The PDK used here is IHP SG13G2 with a modified .lib file: the timing, capacitance and power values were changed, while the .lef, .gds and wire RC files are unchanged. All results below are for the modified .lib, and differ from what the original PDK gives.

<file path="config.mk">
export PLATFORM = ihp-sg13g2
export DESIGN_NAME = traffick_lights_fsm
export DESIGN_NICKNAME = d
export VERILOG_FILES = /design/src/rtl/traffick_lights_fsm.sv
export SDC_FILE = /design/constraint.sdc
export NUM_CORES = 1
export LEC_CHECK = 0
export ABC_AREA = 1
export BUFFER_PORTS_ARGS = -buffer_cell sg13g2_buf_2
export CAP_MARGIN = 0
export CORE_AREA = 17 17 80 83
export CTS_CLUSTER_DIAMETER = 150
export DETAILED_ROUTE_END_ITERATION = 10
export DIE_AREA = 0 0 97 100
export GPL_TIMING_DRIVEN = 0
export LIB_FILES = /design/modified/sg13g2_stdcell_typ_1p20V_25C.lib
export PLACE_DENSITY_LB_ADDON = 0.2
export SLEW_MARGIN = 20
export SYNTH_ARGS = -nofsm -noshare
export SYNTH_HDL_FRONTEND = slang
export SYNTH_SLANG_ARGS = --single-unit
</file>
<file path="constraint.sdc">
create_clock -name clk -period 1.3 [get_ports clk]
set_input_delay 0.13 -clock clk [delete_from_list [all_inputs] [get_ports clk]]
set_output_delay 0.13 -clock clk [all_outputs]
set_load 0.01 [all_outputs]
</file>
<file path="src/rtl/traffick_lights_fsm.sv">
// -----------------------------------------------------------------------------
// traffick_lights_fsm
//
// Two-street traffic light controller built as a Moore FSM. Street A keeps its
// green while its sensor reports traffic. When A goes quiet, the controller
// steps A through yellow to red and hands green to street B. Street B keeps
// green while its own sensor reports traffic, then steps through yellow back to
// A. Each yellow phase lasts YELLOW_CYCLES clocks.
//
// Parameters
//   YELLOW_CYCLES : clocks spent in each yellow phase (1..255)
//
// Ports
//   clk    in   1  clock, rising-edge active
//   reset  in   1  asynchronous, active-high; forces A green / B red at once
//   TA     in   1  street A traffic sensor (1 = traffic present)
//   TB     in   1  street B traffic sensor (1 = traffic present)
//   LA     out  2  street A light (00 green, 01 yellow, 10 red)
//   LB     out  2  street B light (00 green, 01 yellow, 10 red)
// -----------------------------------------------------------------------------
module traffick_lights_fsm #(
    parameter int YELLOW_CYCLES = 1
) (
    input  logic       clk,
    input  logic       reset,
    input  logic       TA,
    input  logic       TB,
    output logic [1:0] LA,
    output logic [1:0] LB
);

    localparam logic [1:0] GREEN  = 2'b00;
    localparam logic [1:0] YELLOW = 2'b01;
    localparam logic [1:0] RED    = 2'b10;

    // Value loaded into the yellow down-counter when a yellow phase starts.
    // The phase ends on the cycle the counter reads zero, so loading N-1
    // yields exactly N cycles of yellow.
    localparam logic [7:0] YELLOW_LOAD = 8'(YELLOW_CYCLES - 1);

    // Sparse 3-bit encoding: the unused codes give a well-defined recovery
    // path back to S0 should the state register ever be upset.
    typedef enum logic [2:0] {
        S0 = 3'b000,   // A green,  B red
        S1 = 3'b001,   // A yellow, B red
        S2 = 3'b010,   // A red,    B green
        S3 = 3'b100    // A red,    B yellow
    } state_t;

    state_t     state;
    state_t     next_state;
    logic [7:0] cnt;
    logic [7:0] next_cnt;

    // A sensor only counts as "traffic present" when it is a clean 1; an
    // unknown value is read as no traffic so the state never picks up X.
    function automatic logic sensed(input logic s);
        return (s === 1'b1);
    endfunction

    // State and counter register.
    always_ff @(posedge clk or posedge reset) begin
        if (reset) begin
            state <= S0;
            cnt   <= '0;
        end else begin
            state <= next_state;
            cnt   <= next_cnt;
        end
    end

    // Next-state and counter logic.
    always_comb begin
        next_state = S0;
        next_cnt   = cnt;
        case (state)
            S0: begin
                if (sensed(TA)) begin
                    next_state = S0;
                end else begin
                    next_state = S1;
                    next_cnt   = YELLOW_LOAD;
                end
            end
            S1: begin
                if (cnt == 8'd0) begin
                    next_state = S2;
                end else begin
                    next_state = S1;
                    next_cnt   = cnt - 8'd1;
                end
            end
            S2: begin
                if (sensed(TB)) begin
                    next_state = S2;
                end else begin
                    next_state = S3;
                    next_cnt   = YELLOW_LOAD;
                end
            end
            S3: begin
                if (cnt == 8'd0) begin
                    next_state = S0;
                end else begin
                    next_state = S3;
                    next_cnt   = cnt - 8'd1;
                end
            end
            default: begin
                next_state = S0;
                next_cnt   = '0;
            end
        endcase
    end

    // Light decode from the state register only. Illegal codes show the S0
    // pattern so at most one street is ever non-red.
    always_comb begin
        LA = GREEN;
        LB = RED;
        case (state)
            S0: begin
                LA = GREEN;
                LB = RED;
            end
            S1: begin
                LA = YELLOW;
                LB = RED;
            end
            S2: begin
                LA = RED;
                LB = GREEN;
            end
            S3: begin
                LA = RED;
                LB = YELLOW;
            end
            default: begin
                LA = GREEN;
                LB = RED;
            end
        endcase
    end

endmodule

</file>
<file path="ihp-sg13g2_excerpts/config.mk">
# From ihp-sg13g2/config.mk (excerpt)
# A value set with ?= is a default, which the design's own settings replace.
export DONT_USE_CELLS += \
sg13g2_lgcp_1 \
sg13g2_sighold \
sg13g2_slgcp_1 \
sg13g2_dfrbp_2
export MIN_ROUTING_LAYER    ?= Metal2
export MAX_ROUTING_LAYER    ?= Metal5
</file>
<file path="ihp-sg13g2_excerpts/tech.lef">
# From ihp-sg13g2/lef/sg13g2_tech.lef (excerpt)
LAYER Metal1
  TYPE ROUTING ;
  DIRECTION HORIZONTAL ;
  PITCH 0.42 ;
  WIDTH 0.16 ;
END Metal1
LAYER Metal2
  TYPE ROUTING ;
  DIRECTION VERTICAL ;
  PITCH 0.48 ;
  WIDTH 0.20 ;
END Metal2
LAYER Metal3
  TYPE ROUTING ;
  DIRECTION HORIZONTAL ;
  PITCH 0.42 ;
  WIDTH 0.20 ;
END Metal3
LAYER Metal4
  TYPE ROUTING ;
  DIRECTION VERTICAL ;
  PITCH 0.48 ;
  WIDTH 0.20 ;
END Metal4
LAYER Metal5
  TYPE ROUTING ;
  DIRECTION HORIZONTAL ;
  PITCH 0.42 ;
  WIDTH 0.20 ;
END Metal5
# From ihp-sg13g2/lef/sg13g2_stdcell.lef (excerpt)
SITE CoreSite
  CLASS CORE ;
  SIZE 0.48 BY 3.78 ;
END CoreSite
</file>
<file path="ihp-sg13g2_excerpts/setRC.tcl">
# From ihp-sg13g2/setRC.tcl (excerpt)
# Resistance in kohm and capacitance in pF, per um of wire. Final timing uses extracted values instead.
set_layer_rc -layer Metal2 -resistance 2.53519E-03 -capacitance 1.69121E-04
set_layer_rc -layer Metal3 -resistance 1.54329E-03 -capacitance 1.82832E-04
set_layer_rc -layer Metal4 -resistance 6.31424E-04 -capacitance 1.66454E-04
set_layer_rc -layer Metal5 -resistance 6.84051E-04 -capacitance 8.57431E-05
set_wire_rc -signal -resistance 2.07259E-03 -capacitance 1.73072E-04
set_wire_rc -clock -resistance 2.48603E-03 -capacitance 1.44812E-04
</file>
<file path="ihp-sg13g2_excerpts/modified/cells.lib">
/* modified .lib (not the original values) */
/* Excerpt of the modified library that the flow read. It holds, for a selection of cell families,
   the type with the most instances after synthesis of the first run. It also covers part of the
   worst setup path after synthesis of the first run. Delay tables are given for some arcs of that
   path, cut to the rows and columns near its slews and loads. The other tables are samples, cut to
   their first index points. Everything else is left out. */
/* /design/modified/sg13g2_stdcell_typ_1p20V_25C.lib (modified) */
library (sg13g2_stdcell_typ_1p20V_25C) {
  delay_model : table_lookup;
  capacitive_load_unit (1,pf);
  leakage_power_unit : "1pW";
  time_unit : "1ns";
  voltage_unit : "1V";
  input_threshold_pct_fall : 50;
  input_threshold_pct_rise : 50;
  nom_voltage : 1.2;
  output_threshold_pct_fall : 50;
  output_threshold_pct_rise : 50;
  slew_lower_threshold_pct_fall : 20;
  slew_lower_threshold_pct_rise : 20;
  slew_upper_threshold_pct_fall : 80;
  slew_upper_threshold_pct_rise : 80;
  power_lut_template (POWER_7x7ds1) {
    variable_1 : input_transition_time;
    variable_2 : total_output_net_capacitance;
  }
  lu_table_template (TIMING_DELAY_7x7ds1) {
    variable_1 : input_net_transition;
    variable_2 : total_output_net_capacitance;
  }
  power_lut_template (passive_POWER_7x1ds1) {
    variable_1 : input_transition_time;
  }
  cell (sg13g2_a21oi_1) {
    area : 9.072;
    cell_leakage_power : 132.793;
    pin (Y) {
      direction : "output";
      function : "!((A1*A2)+B1)";
      timing () {
        related_pin : "A1";
        timing_sense : negative_unate;
        timing_type : combinational;
        cell_rise (TIMING_DELAY_7x7ds1) {
          index_1 ("0.0186, 0.0966");
          index_2 ("0.001, 0.0234");
          values ( \
            "0.0422192, 0.160833", \
            "0.065383, 0.190046" \
          );
        }
      }
    }
    pin (A1) {
      direction : "input";
      capacitance : 0.00328517;
      rise_capacitance : 0.00325465;
      fall_capacitance : 0.00331569;
    }
    pin (A2) {
      direction : "input";
      capacitance : 0.00332394;
      rise_capacitance : 0.00337444;
      fall_capacitance : 0.00327344;
    }
    pin (B1) {
      direction : "input";
      capacitance : 0.00313734;
      rise_capacitance : 0.00321419;
      fall_capacitance : 0.00306049;
    }
  }
  cell (sg13g2_buf_2) {
    area : 9.072;
    cell_leakage_power : 119.82;
    pin (X) {
      direction : "output";
      function : "A";
      timing () {
        related_pin : "A";
        timing_sense : positive_unate;
        timing_type : combinational;
        cell_rise (TIMING_DELAY_7x7ds1) {
          index_1 ("0.0186, 0.0966, 0.174");
          index_2 ("0.001, 0.0468");
          values ( \
            "0.0611144, 0.13756", \
            "0.101924, 0.179548", \
            "0.128329, 0.207568" \
          );
        }
      }
    }
    pin (A) {
      direction : "input";
      capacitance : 0.00220018;
      rise_capacitance : 0.00223692;
      fall_capacitance : 0.00216344;
    }
  }
  cell (sg13g2_dfrbpq_1) {
    area : 48.9888;
    cell_leakage_power : 336.941;
    pin (Q) {
      direction : "output";
      function : "IQ";
      timing () {
        related_pin : "CLK";
        timing_sense : non_unate;
        timing_type : rising_edge;
        cell_fall (TIMING_DELAY_7x7ds1) {
          index_1 ("0.0186, 0.0966, 0.174");
          index_2 ("0.001, 0.0234, 0.039");
          values ( \
            "0.092571, 0.125471, 0.146239", \
            "0.115136, 0.148112, 0.168962", \
            "0.130306, 0.163264, 0.184091" \
          );
        }
      }
    }
    pin (CLK) {
      direction : "input";
      capacitance : 0.0026035;
      rise_capacitance : 0.00279119;
      fall_capacitance : 0.00238453;
      internal_power () {
        rise_power (passive_POWER_7x1ds1) {
          index_1 ("0.0186, 0.0966, 0.174");
          values ( \
            "0.00718042, 0.00692933, 0.00694648" \
          );
        }
      }
    }
    pin (D) {
      direction : "input";
      capacitance : 0.00133444;
      rise_capacitance : 0.00132496;
      fall_capacitance : 0.00134394;
    }
    pin (RESET_B) {
      direction : "input";
      capacitance : 0.00478146;
      rise_capacitance : 0.00479079;
      fall_capacitance : 0.00477368;
    }
    ff (IQ,IQN) {
      clear : "RESET_B'";
      clocked_on : "CLK";
      next_state : "D";
    }
  }
  cell (sg13g2_inv_1) {
    area : 5.4432;
    cell_leakage_power : 75.6038;
    pin (Y) {
      direction : "output";
      function : "!(A)";
      timing () {
        related_pin : "A";
        timing_sense : negative_unate;
        timing_type : combinational;
        cell_rise (TIMING_DELAY_7x7ds1) {
          index_1 ("0.0186, 0.0966");
          index_2 ("0.001, 0.0234, 0.039");
          values ( \
            "0.0236494, 0.0976314, 0.147358", \
            "0.0458084, 0.146486, 0.198193" \
          );
        }
      }
      internal_power () {
        related_pin : "A";
        rise_power (POWER_7x7ds1) {
          index_1 ("0.0186, 0.0966, 0.174");
          index_2 ("0.001, 0.0234");
          values ( \
            "0.0013058, 0.00167918", \
            "0.00130541, 0.00147133", \
            "0.0014632, 0.00142343" \
          );
        }
      }
    }
    pin (A) {
      direction : "input";
      capacitance : 0.00223661;
      rise_capacitance : 0.00227698;
      fall_capacitance : 0.00219625;
    }
  }
  cell (sg13g2_nand2_1) {
    area : 7.2576;
    cell_leakage_power : 47.9349;
    pin (Y) {
      direction : "output";
      function : "!(A*B)";
    }
    pin (A) {
      direction : "input";
      capacitance : 0.00230874;
      rise_capacitance : 0.00234211;
      fall_capacitance : 0.00227538;
    }
    pin (B) {
      direction : "input";
      capacitance : 0.0023825;
      rise_capacitance : 0.00247682;
      fall_capacitance : 0.00228816;
    }
  }
  cell (sg13g2_nand3_1) {
    area : 9.072;
    pin (Y) {
      direction : "output";
      function : "!(A*B*C)";
      timing () {
        related_pin : "A";
        timing_sense : negative_unate;
        timing_type : combinational;
        cell_fall (TIMING_DELAY_7x7ds1) {
          index_1 ("0.0186, 0.0966, 0.174");
          index_2 ("0.001, 0.0234, 0.039");
          values ( \
            "0.0443689, 0.182045, 0.276039", \
            "0.0701148, 0.219252, 0.313781", \
            "0.0864895, 0.254852, 0.351252" \
          );
        }
      }
    }
    pin (A) {
      direction : "input";
      capacitance : 0.00230382;
      rise_capacitance : 0.00233259;
      fall_capacitance : 0.00227504;
    }
    pin (B) {
      direction : "input";
      capacitance : 0.00240759;
      rise_capacitance : 0.00249193;
      fall_capacitance : 0.00232326;
    }
    pin (C) {
      direction : "input";
      capacitance : 0.00238334;
      rise_capacitance : 0.0024802;
      fall_capacitance : 0.00228647;
    }
  }
  cell (sg13g2_nor2_1) {
    area : 7.2576;
    cell_leakage_power : 85.4112;
    pin (Y) {
      direction : "output";
      function : "!(A+B)";
      timing () {
        related_pin : "B";
        timing_sense : negative_unate;
        timing_type : combinational;
        cell_rise (TIMING_DELAY_7x7ds1) {
          index_1 ("0.0186, 0.0966");
          index_2 ("0.001, 0.0234, 0.039");
          values ( \
            "0.0280005, 0.132628, 0.203802", \
            "0.0460715, 0.160519, 0.231771" \
          );
        }
        cell_fall (TIMING_DELAY_7x7ds1) {
          index_1 ("0.0186, 0.0966");
          index_2 ("0.001, 0.0234, 0.039");
          values ( \
            "0.0173316, 0.0582551, 0.0854867", \
            "0.0341252, 0.094627, 0.124181" \
          );
        }
      }
      internal_power () {
        related_pin : "B";
        rise_power (POWER_7x7ds1) {
          index_1 ("0.0186, 0.0966");
          index_2 ("0.001, 0.0234, 0.039");
          values ( \
            "0.00236173, 0.00280347, 0.00280612", \
            "0.00227354, 0.00253567, 0.00257322" \
          );
        }
      }
    }
    pin (A) {
      direction : "input";
      capacitance : 0.00340556;
      rise_capacitance : 0.00337364;
      fall_capacitance : 0.00343748;
    }
    pin (B) {
      direction : "input";
      capacitance : 0.00326935;
      rise_capacitance : 0.0033519;
      fall_capacitance : 0.00318678;
    }
  }
  cell (sg13g2_nor2_2) {
    area : 10.8864;
    pin (Y) {
      direction : "output";
      function : "!(A+B)";
      timing () {
        related_pin : "B";
        timing_sense : negative_unate;
        timing_type : combinational;
        cell_rise (TIMING_DELAY_7x7ds1) {
          index_1 ("0.0966, 0.174");
          index_2 ("0.0234, 0.039");
          values ( \
            "0.105261, 0.142141", \
            "0.127674, 0.167816" \
          );
        }
      }
    }
    pin (A) {
      direction : "input";
      capacitance : 0.00649972;
      rise_capacitance : 0.00644851;
      fall_capacitance : 0.00655092;
    }
    pin (B) {
      direction : "input";
      capacitance : 0.00627684;
      rise_capacitance : 0.00644125;
      fall_capacitance : 0.00611241;
    }
  }
  cell (sg13g2_o21ai_1) {
    area : 9.072;
    cell_leakage_power : 150.702;
    pin (Y) {
      direction : "output";
      function : "!((A1+A2)*B1)";
      timing () {
        related_pin : "A1";
        timing_sense : negative_unate;
        timing_type : combinational;
        cell_rise (TIMING_DELAY_7x7ds1) {
          index_1 ("0.0186, 0.0966");
          index_2 ("0.001, 0.0234, 0.039");
          values ( \
            "0.0668415, 0.223627, 0.330984", \
            "0.0953483, 0.256032, 0.363672" \
          );
        }
      }
    }
    pin (A1) {
      direction : "input";
      capacitance : 0.00407958;
      rise_capacitance : 0.00419166;
      fall_capacitance : 0.00396749;
    }
    pin (A2) {
      direction : "input";
      capacitance : 0.00404213;
      rise_capacitance : 0.00426832;
      fall_capacitance : 0.00381593;
    }
    pin (B1) {
      direction : "input";
      capacitance : 0.00388365;
      rise_capacitance : 0.00399254;
      fall_capacitance : 0.00377476;
    }
  }
  cell (sg13g2_xnor2_1) {
    area : 14.5152;
    cell_leakage_power : 122.703;
    pin (Y) {
      direction : "output";
      function : "!(A^B)";
      timing () {
        related_pin : "A";
        timing_sense : non_unate;
        timing_type : combinational;
        cell_rise (TIMING_DELAY_7x7ds1) {
          index_1 ("0.0186, 0.0966");
          index_2 ("0.001, 0.0234");
          values ( \
            "0.0359014, 0.123034", \
            "0.0540789, 0.144265" \
          );
        }
      }
    }
    pin (A) {
      direction : "input";
      capacitance : 0.00607153;
      rise_capacitance : 0.00610738;
      fall_capacitance : 0.00603569;
    }
    pin (B) {
      direction : "input";
      capacitance : 0.00549537;
      rise_capacitance : 0.00551838;
      fall_capacitance : 0.00547237;
    }
  }
}
</file>
(results with the modified .lib)
* The excerpt's cells in the synthesized netlist of the first run
** Cells by type
- nor2_1 :: number 23, area 166.9 um^2
- inv_1 :: number 14, area 76.2 um^2
- dfrbpq_1 :: number 11, area 538.9 um^2
- o21ai_1 :: number 5, area 45.4 um^2
- nand2_1 :: number 4, area 29.0 um^2
- xnor2_1 :: number 3, area 43.5 um^2
- nor2_2 :: number 3, area 32.7 um^2
- a21oi_1 :: number 3, area 27.2 um^2
- nand3_1 :: number 3, area 27.2 um^2
- buf_2 :: number 1, area 9.1 um^2
- types not in the excerpt (4) :: number 13, area 130.6 um^2
- all cells :: number 83, area 1126.7 um^2

* Cell delays on the worst setup path before layout of the first run
OpenSTA, ideal clock, no wires.
** Launch
- Kind :: register to register
- Clock arrival at the launching flip-flop :: 0.0000 ns
** Arc by arc
- dfrbpq_1 :: arc CLK to Q, transitions rise to fall, slew at the input 0.0000 ns, fanout 4, output load 0.0157 pF, cell delay 0.1088 ns
- nor2_2 :: arc A to Y, transitions fall to rise, slew at the input 0.0340 ns, fanout 3, output load 0.0101 pF, cell delay 0.0567 ns
- nand3_1 :: arc A to Y, transitions rise to fall, slew at the input 0.0479 ns, fanout 4, output load 0.0180 pF, cell delay 0.1616 ns
- nor3_2 :: arc C to Y, transitions fall to rise, slew at the input 0.1717 ns, fanout 3, output load 0.0111 pF, cell delay 0.1058 ns
- nand3_1 :: arc A to Y, transitions rise to fall, slew at the input 0.0992 ns, fanout 4, output load 0.0145 pF, cell delay 0.1608 ns
- nor2_2 :: arc B to Y, transitions fall to rise, slew at the input 0.1497 ns, fanout 8, output load 0.0298 pF, cell delay 0.1366 ns
- nor2_2 :: arc B to Y, transitions rise to fall, slew at the input 0.1223 ns, fanout 7, output load 0.0223 pF, cell delay 0.0735 ns
- nor2_1 :: arc B to Y, transitions fall to rise, slew at the input 0.0496 ns, fanout 1, output load 0.0034 pF, cell delay 0.0466 ns
- nor2_1 :: arc B to Y, transitions rise to fall, slew at the input 0.0413 ns, fanout 1, output load 0.0013 pF, cell delay 0.0229 ns
** At the end point
- Arrival :: 0.8733 ns
- Data required time :: 1.2292 ns
- Slack :: 0.3559 ns

(results with the modified .lib)
==> flow_summary.yaml, run 1 <==
placement:
  place_ws_ns: 0.117
  dp_hpwl_um: 1460
  port-buffer-count: 7
  place_congestion: 0.440
  dpl_cell_area_um2: 1210
  dp.cells: 93
sta:
  rsz0062_at_grt: "no"
  tightest_slew_ns: 0.262
  maxSlewHeadroom_pct: 89.6
  fmax_mhz: 904
  setup_viol: 0
  drv_fanout: 0
  setup_slack_ns: 0.194
  skew_ns: 0.00103
  min_period_ns: 1.11
  drv_slew: 0
  fin_setup_tns_ns: 0
  period_share_pct: 85.0
  hold_viol: 0
final_layout:
  fillers: 261
  final_common_cell: "nor2_1"
  nets: 103
  final_area_um2: 1260
  n_antenna_cell: 0
  area_growth_pct: 11.9
  drive_above_1_share_pct: 16.3
  fin_util_pct: 33.4
  final_cells: 98
  final_cell_mix: "23 x nor2_1, 14 x inv_1, 11 x buf_2, 11 x dfrbpq_1, 10 x nor3_1"
synthesis:
  synth_simple_gate_area_share_pct: 33.0
  synth_cell_types: 14
  muxShareOfSynthArea_pct: 0
  syn_inst: 83
  synth-seq-area-share_pct: 47.8
  synth_top_area_share_pct: 47.8
  synth.avg_cell_area_um2: 13.6
  synth-compound-area-share_pct: 6.44
  ys_warn_count: 1
  synth_area_um2: 1130
  ys_ff_latch: 11
  synth_comb_area_leader: "simple AND/OR/NAND/NOR gates"
  synth_xor_area_share_pct: 5.15
  yosys-top-cells-area: "dfrbpq_1 48%, nor2_1 15%, nor3_1 8.1%"
  yosys.area.top_type: "dfrbpq_1"
  syn-num-nets: 87
drt:
  num_vias: 537
  drt-total-wl_um: 1930
  drcViolationCount: 0
  first_iter_violations: 75
  wl_per_cell_um: 19.7
  drtPass1Iterations: 4
  ant_nets: 0
  viasPerCell: 5.48
clock_network:
  cts_tree: "built"
  cts_resized: 0
  cts-root-buf: "buf_2"
  cts_buffer_depth: 2
  path_clk_slew_ns: 0.07
  insertion_delay_ns: 0.18
  clock_sinks: 11
  h-tree-depth: 1
  cts_inserted_buffers: 3
setup_path:
  path_cells: "nor2_2 > nand3_1 > nor3_2 > nand3_1 > nor2_2 > nor2_2 > nor2_1 > nor2_1"
  critPathKind: "flip-flop to flip-flop"
  cp_slowest_cell: "nand3_1"
  worstSetupStartpointType: "flip-flop"
  cp-end-kind: "flip-flop"
  cp.arrival_ns: 1.22
  cp_top_family: "simple AND/OR/NAND/NOR gates"
  critical_path_buf_inv_count: 0
  critPathMaxFanout: 8
  crit_top_cell: "nor2_2"
  cp.required_ns: 1.42
  critPathMaxStageDelay_ns: 0.20
grt:
  busiest_layer: "Metal2"
  grt_usage_pct: 3.13
  use_metal3_pct: 5.17
  metal4_usage_pct: 0
  grtUsagemetal2_pct: 7.73
  grt_pass1_wl_um: 3230
  grt_max_degree: 9
  grt_pass1_vias: 539
  antenna_found_initial: 0
  overflow: 0
die:
  core_um2: 3770
  num_rows: 16
  chipWidth_um: 97
  die_h_um: 100
  start_util_pct: 29.9
  io_pins: 8
  n_tap_cell: 0
  die-area_um2: 9700
pwr:
  vdd.ir_drop.worst_mv: 4.44
  p_leak_nw: 134
  power_density_nw_per_um2: 899
worst_hold_path:
  min_path_type: "primary input to flip-flop"
run:
  maxCapViolations: 0
status:
  status: "complete, no violations"
## cell usage after synthesis
cell type / instances
nor2_1: 23
nand2_1: 4
nor3_1: 10
xnor2_1: 3
nor3_2: 1
o21ai_1: 5
nor2_2: 3
inv_1: 14
buf_2: 1
nand3_1: 3
xor2_1: 1
a21oi_1: 3
nor2b_1: 1
dfrbpq_1: 11
## power breakdown
group / switching (W) / internal (W) / total (W)
logic: 0.000307 / 0.000221 / 0.000528
registers: 0.0000729 / 0.000420 / 0.000493
clock network: 0.0000707 / 0.0000419 / 0.000113
## metal layers
layer   routed length (µm)  part of all wire (%)  up-vias
Metal1                   -                     -      300
Metal3                 889                    46        2
Metal2                1020                    53      235
Metal4                  16                  0.83        0
Metal5                   0                     0        -
## sequential cells by signal, summed over array words and instances (netlist names)
| name | count |
|---|---|
| state | 3 |
| cnt | 8 |
## path summary, 6_finish.rpt
kind | from | end | slack (ns) | cells past startpoint
max in group asynchronous | reset | state[2] | 0.79 | 3
hold / removal | TA | state[0] | 0.08 | 2
setup / recovery | cnt[0] | cnt[0] | 0.19 | 8
hold reg to reg | cnt[7] | cnt[7] | 0.19 | 2
min in group asynchronous | reset | cnt[2] | 0.20 | 2
setup reg to reg | cnt[0] | cnt[0] | 0.19 | 8
## logic make-up (layout without fill, tap and decap cells)
logic type / Yosys count / in the layout
XOR/XNOR: 4 / 4
AO/OA/AOI/OAI: 8 / 8
flip-flops: 11 / 11
AND/OR/NAND/NOR: 45 / 45
buffers and inverters: 15 / 30
## through the flow
| step | hold WS [ns] | total power, W |
|---|---|---|
| floorplan | 0.172 | 0.000905 |
| CTS | 0.0757 | 0.00114 |
| finish | 0.0826 | 0.00113 |
| global route | 0.0684 | 0.00124 |
| global placement | 0.185 | 0.00100 |
| detailed placement | 0.181 | 0.00103 |
## layout make-up
class                           count  area [µm²]  area share (%)
Multi-Input combinational cell     57         503            39.9
Buffer                              1        9.07           0.719
Inverter                           14        76.2            6.04
Clock buffer                        4        41.7            3.31
Sequential cell                    11         539            42.7
Timing Repair Buffer               11        92.5            7.34
## repair_timing
action,CTS,global route
hold buffers,0,0
setup endpoints to repair,0,7
setup buffers,0,1
Note: power is estimated with default switching activity, not from simulation.
==> run 2: changes to the inputs <==
--- a/config.mk
+++ b/config.mk
@@ -15,6 +15,7 @@
 export GPL_TIMING_DRIVEN = 0
 export LIB_FILES = /design/modified/sg13g2_stdcell_typ_1p20V_25C.lib
 export PLACE_DENSITY_LB_ADDON = 0.2
+export REMOVE_ABC_BUFFERS = 1
 export SLEW_MARGIN = 20
 export SYNTH_ARGS = -nofsm -noshare
 export SYNTH_HDL_FRONTEND = slang
(results with the modified .lib)
==> run 2 against run 1 <==
First-iteration DRC count down 31%. Register-to-register slack worse by 0.04 ns. Clock power about the same. Total power decreased by 1.0%. Critical path type unchanged. Die area did not move. Critical endpoint is now cnt[3]. Count of clock-buffer cells in the layout unchanged. Combinational power down 3%.
==> flow_summary.yaml, run 2 (same netlist as run 1, synthesis figures left out) <==
status:
  status: "complete, no violations"
setup_path:
  rr_worst_depth: 8
  critPathMaxFanout: 8
  cp.arrival_ns: 1.26
  cp_top_family: "simple AND/OR/NAND/NOR gates"
  critPathMaxStageDelay_ns: 0.19
  r2r_setup_slack_ns: 0.16
  critPathKind: "flip-flop to flip-flop"
  crit_top_cell: "nor2_2"
  crit_start: "cnt[0]"
  crit_end: "cnt[3]"
  worstReg2RegStart: "cnt[0]"
  r2r-end: "cnt[3]"
  cp.required_ns: 1.42
  path_cells: "nor2_2 > nand3_1 > nor3_2 > nand3_1 > nor2_2 > nor2_2 > nor2_1 > nor2_1"
  cp-end-kind: "flip-flop"
  worst-path-stages: 8
  cp_slowest_cell: "nand3_1"
  critical_path_buf_inv_count: 0
  worstSetupStartpointType: "flip-flop"
sta:
  fin_setup_tns_ns: 0
  setup_viol: 0
  drv_fanout: 0
  drv_slew: 0
  min_period_ns: 1.14
  skew_ns: 0.00257
  fmax_mhz: 875
  rsz0062_at_grt: "no"
  hold_viol: 0
  maxSlewHeadroom_pct: 90.3
  period_share_pct: 87.9
  tightest_slew_ns: 0.243
clock_network:
  cts_tree: "built"
  h-tree-depth: 1
  cts_inserted_buffers: 3
  clock_sinks: 11
  cts_resized: 0
  path_clk_slew_ns: 0.08
  holdBufCountCts: 0
  postCtsSetupBuffers: 0
  cts_buffer_depth: 2
  cts-root-buf: "buf_2"
  insertion_delay_ns: 0.18
die:
  num_rows: 16
  core_um2: 3770
  start_util_pct: 29.9
  die_h_um: 100
  die-area_um2: 9700
  n_tap_cell: 0
  chipWidth_um: 97
  io_pins: 8
final_layout:
  final_common_cell: "nor2_1"
  nets: 101
  largest_reg_flops: 8
  n_antenna_cell: 0
  final_cell_mix: "23 x nor2_1, 14 x inv_1, 11 x dfrbpq_1, 10 x nor3_1, 10 x buf_2"
  reg_top3: "cnt x8, state x3"
  drive_above_1_share_pct: 15.6
  largest-register: "cnt"
  final_area_um2: 1240
  area_growth_pct: 10.5
  fillers: 268
placement:
  place_congestion: 0.440
  dp_hpwl_um: 1430
  dpl_cell_area_um2: 1200
  port-buffer-count: 7
grt:
  overflow: 0
  use_metal3_pct: 5.36
  metal4_usage_pct: 0
  grt_pass1_wl_um: 3350
  antenna_found_initial: 0
  grt_pass1_vias: 571
  grtUsagemetal2_pct: 7.99
  grt_usage_pct: 3.24
  grt_max_degree: 9
  busiest_layer: "Metal2"
drt:
  wl_per_cell_um: 19.6
  ant_nets: 0
  drt-total-wl_um: 1880
  viasPerCell: 5.31
  num_vias: 510
  first_iter_violations: 52
  drcViolationCount: 0
  drtPass1Iterations: 4
pwr:
  vdd.ir_drop.worst_mv: 3.80
  finalPower_w: 0.00112
  power_density_nw_per_um2: 901
  p_leak_nw: 133
worst_hold_path:
  min_path_type: "primary input to flip-flop"
run:
  maxCapViolations: 0
-- run 2: where the power goes --
group	switching, W	total, W	internal (W)
clock	0.0000726	0.000115	0.0000419
combinational	0.000296	0.000513	0.000217
sequential	0.0000739	0.000494	0.000420
-- run 2: how the worst min path moves through the flow --
stage,start,endpoint,slack [ns],cells past startpoint
6_report,TA,state[0],0.08,2
5_1_grt,TA,state[0],0.08,2
4_1_cts,TA,state[0],0.07,2
3_5_place_dp,cnt[7],cnt[7],0.19,2
3_3_place_gp,cnt[7],cnt[7],0.19,2
2_1_floorplan,cnt[7],cnt[7],0.17,2
-- run 2: final cells by class --
cell class	count	area, µm²	share of cell area (%)
clock buffer	4	41.7	3.35
timing repair buffer	10	85.3	6.85
inverter	14	76.2	6.12
sequential	11	539	43.3
multi-input combinational	57	503	40.4
-- run 2: metrics by stage --
step	hold slack, ns	utilization, %	cells	setup slack, ns
2_1_floorplan	0.172	-	82	0.345
3_3_place_gp	0.187	31.3	89	0.148
3_5_place_dp	0.191	31.9	92	0.154
4_1_cts	0.0749	33.0	96	0.142
5_1_grt	0.0754	33.0	96	0.00436
6_report	0.0831	33.0	96	0.158
-- run 2: metal layers --
metal | part of all wire (%) | routed length [µm]
Metal2 | 53 | 994
Metal3 | 46 | 869
Metal4 | 0.96 | 18
Metal5 | 0 | 0
==> run 3: changes to the inputs <==
--- a/config.mk
+++ b/config.mk
@@ -5,9 +5,7 @@
 export SDC_FILE = /design/constraint.sdc
 export NUM_CORES = 1
 export LEC_CHECK = 0
-export ABC_AREA = 1
 export BUFFER_PORTS_ARGS = -buffer_cell sg13g2_buf_2
-export CAP_MARGIN = 0
 export CORE_AREA = 17 17 80 83
 export CTS_CLUSTER_DIAMETER = 150
 export DETAILED_ROUTE_END_ITERATION = 10
(results with the modified .lib)
==> run 3 against run 2 <==
Sequential power fell by 10%. Clock power down 3%. Worst hold slack better by 0.033 ns. Critical path type is now flip-flop to output pin. Largest cell class is now multi-input gates.
==> flow_summary.yaml, run 3 <==
die:
  start_util_pct: 31.9
  io_pins: 8
  die_h_um: 100
  core_um2: 3770
  die-area_um2: 9700
  num_rows: 16
  chipWidth_um: 97
  n_tap_cell: 0
drt:
  first_iter_violations: 25
  ant_nets: 0
  wl_per_cell_um: 20.0
  num_vias: 538
  drcViolationCount: 0
  drt-total-wl_um: 1860
  viasPerCell: 5.78
  wl_metal4_um: 25
  wl_metal2_um: 903
  wl_metal3_um: 928
  drtPass1Iterations: 4
worst_hold_path:
  min_path_type: "primary input to flip-flop"
  hold_path_depth: 4
status:
  status: "complete, no violations"
final_layout:
  area_growth_pct: 6.03
  fin_util_pct: 33.8
  seq_area_um2: 539
  n_antenna_cell: 0
  largest-register: "cnt"
  final_common_cell: "dfrbpq_1"
  largest_reg_flops: 8
  final_cell_mix: "11 x dfrbpq_1, 10 x buf_2, 8 x inv_1, 8 x a21oi_1, 8 x nor2_1"
  multi_input_area_um2: 559
  fillers: 262
  drive_above_1_share_pct: 15.1
  nets: 98
  reg_top3: "cnt x8, state x3"
sta:
  period_share_pct: 72.9
  skew_ns: 0.00268
  min_period_ns: 0.948
  tightest_slew_ns: 0.255
  drv_fanout: 0
  drv_slew: 0
  rsz0062_at_grt: "no"
  setup_viol: 0
  fin_setup_tns_ns: 0
  fmax_mhz: 1060
  setup_slack_ns: 0.352
  maxSlewHeadroom_pct: 89.8
  hold_viol: 0
synthesis:
  yosys.area.top_type: "dfrbpq_1"
  ys_warn_count: 1
  ys_ff_latch: 11
  synth.top_cells.by_count: "11 x dfrbpq_1, 8 x a21oi_1, 8 x inv_1, 8 x nor2_1, 7 x o21ai_1"
  synth.most_common_cell: "dfrbpq_1"
  yosys-top-cells-area: "dfrbpq_1 45%, a21oi_1 6.0%, o21ai_1 5.3%"
  synth-seq-area-share_pct: 44.8
  synthFlopType: "dfrbpq_1"
  synth_cell_types: 22
  synth.avg_cell_area_um2: 14.9
  syn_inst: 81
  synth_top_area_share_pct: 44.8
  synth_area_um2: 1200
pwr:
  power_frac_clock_pct: 10.5
  pwr-share-seq_pct: 41.9
  p_int_w: 0.000614
  p_leak_nw: 132
  power.switching_w: 0.000442
  power_density_nw_per_um2: 828
  p_sw_share_pct: 41.8
  vdd.ir_drop.worst_mv: 4.82
  combinationalPowerShare_pct: 47.6
setup_path:
  cp_top_family: "buffers and inverters"
  critical_path_buf_inv_count: 3
  critPathMaxFanout: 8
  path_cells: "buf_1 > nand2b_1 > a21o_1 > inv_1 > buf_2"
  critPathKind: "flip-flop to output pin"
  cp.required_ns: 1.17
  worst-path-stages: 5
  cp-end-kind: "output pin"
  rr_worst_depth: 5
  critPathMaxStageDelay_ns: 0.14
  cp.arrival_ns: 0.82
  worstSetupStartpointType: "flip-flop"
  cp_slowest_cell: "buf_1"
placement:
  place_congestion: 0.508
  port-buffer-count: 7
  dp_hpwl_um: 1380
  place_ws_ns: 0.492
clock_network:
  h-tree-depth: 1
  cts_inserted_buffers: 3
  clock_sinks: 11
  insertion_delay_ns: 0.18
  cts_buffer_depth: 2
  path_clk_slew_ns: 0.07
  holdBufCountCts: 0
  postCtsSetupBuffers: 0
  cts-root-buf: "buf_2"
  cts_tree: "built"
  cts_resized: 0
grt:
  grt_usage_pct: 3.24
  grt_pass1_wl_um: 3380
  grt_max_degree: 9
  overflow: 0
  antenna_found_initial: 0
  grt_pass1_vias: 562
run:
  maxCapViolations: 0
[run 3: changes by cell type after synthesis, sizes merged, moves of 3 or more]
cell | before | now
nor2 | 26 | 9
nor3 | 11 | 6
or2 | 0 | 3
nand2b | 0 | 5
inv | 14 | 8
a21oi | 3 | 9
[run 3: power groups by stage]
stage / sequential [W] / combinational (W) / clock [W]
floorplan: 0.000456 / 0.000361 / 0
global placement: 0.000479 / 0.000451 / 0
detailed placement: 0.000450 / 0.000503 / 0
CTS: 0.000443 / 0.000505 / 0.000118
global route: 0.000453 / 0.000571 / 0.000137
finish: 0.000443 / 0.000502 / 0.000111
[run 3: metrics by stage]
step	hold slack, ns	std cells	power (W)	cell area (µm²)
2_1_floorplan	0.179	78	0.000817	1140
3_3_place_gp	0.200	85	0.000930	1200
3_5_place_dp	0.199	89	0.000953	1230
4_1_cts	0.109	93	0.00107	1280
5_1_grt	0.113	93	0.00116	1280
6_report	0.116	93	0.00106	1280
[run 3: worst paths after layout]
path,start,endpoint,slack (ns)
max in group asynchronous,reset,cnt[5],0.80
worst min-delay path,TA,state[0],0.12
min in group asynchronous,reset,state[0],0.19
worst max-delay path,state[1],LA[1],0.35
worst max register to register,state[2],cnt[4],0.49
worst min register to register,state[2],state[1],0.21
[run 3: layout make-up]
| cell class | count | share of cell area, % |
|---|---|---|
| inverter | 8 | 3.41 |
| timing repair buffer | 11 | 7.25 |
| clock buffer | 4 | 3.27 |
| sequential | 11 | 42.2 |
| multi-input combinational | 59 | 43.8 |
[run 3: routing by layer]
metal / part of all wire (%) / track usage, % / vias up
Metal2: 49 / 8.20 / 227
Metal1: - / - / 307
Metal3: 50 / 5.20 / 4
Metal5: 0 / 0 / -
Metal4: 1.3 / 0 / 0
[run 3: cells by family (layout without fill, tap and decap cells)]
kind of cell	count (synthesis)	count (layout)	share of synthesized area, %
DFF	11	11	44.8
AOI/OAI and AO/OA	18	18	14.5
xor gates and xnor gates	1	1	1.21
buffers and inverters	11	23	8.75
and+or+nand+nor	40	40	30.8
[run 3: worst min-delay path, stage by stage]
cell     delay, ns
buf_2         0.06
nor2_1        0.03
a21oi_1       0.04
nor3_1        0.02
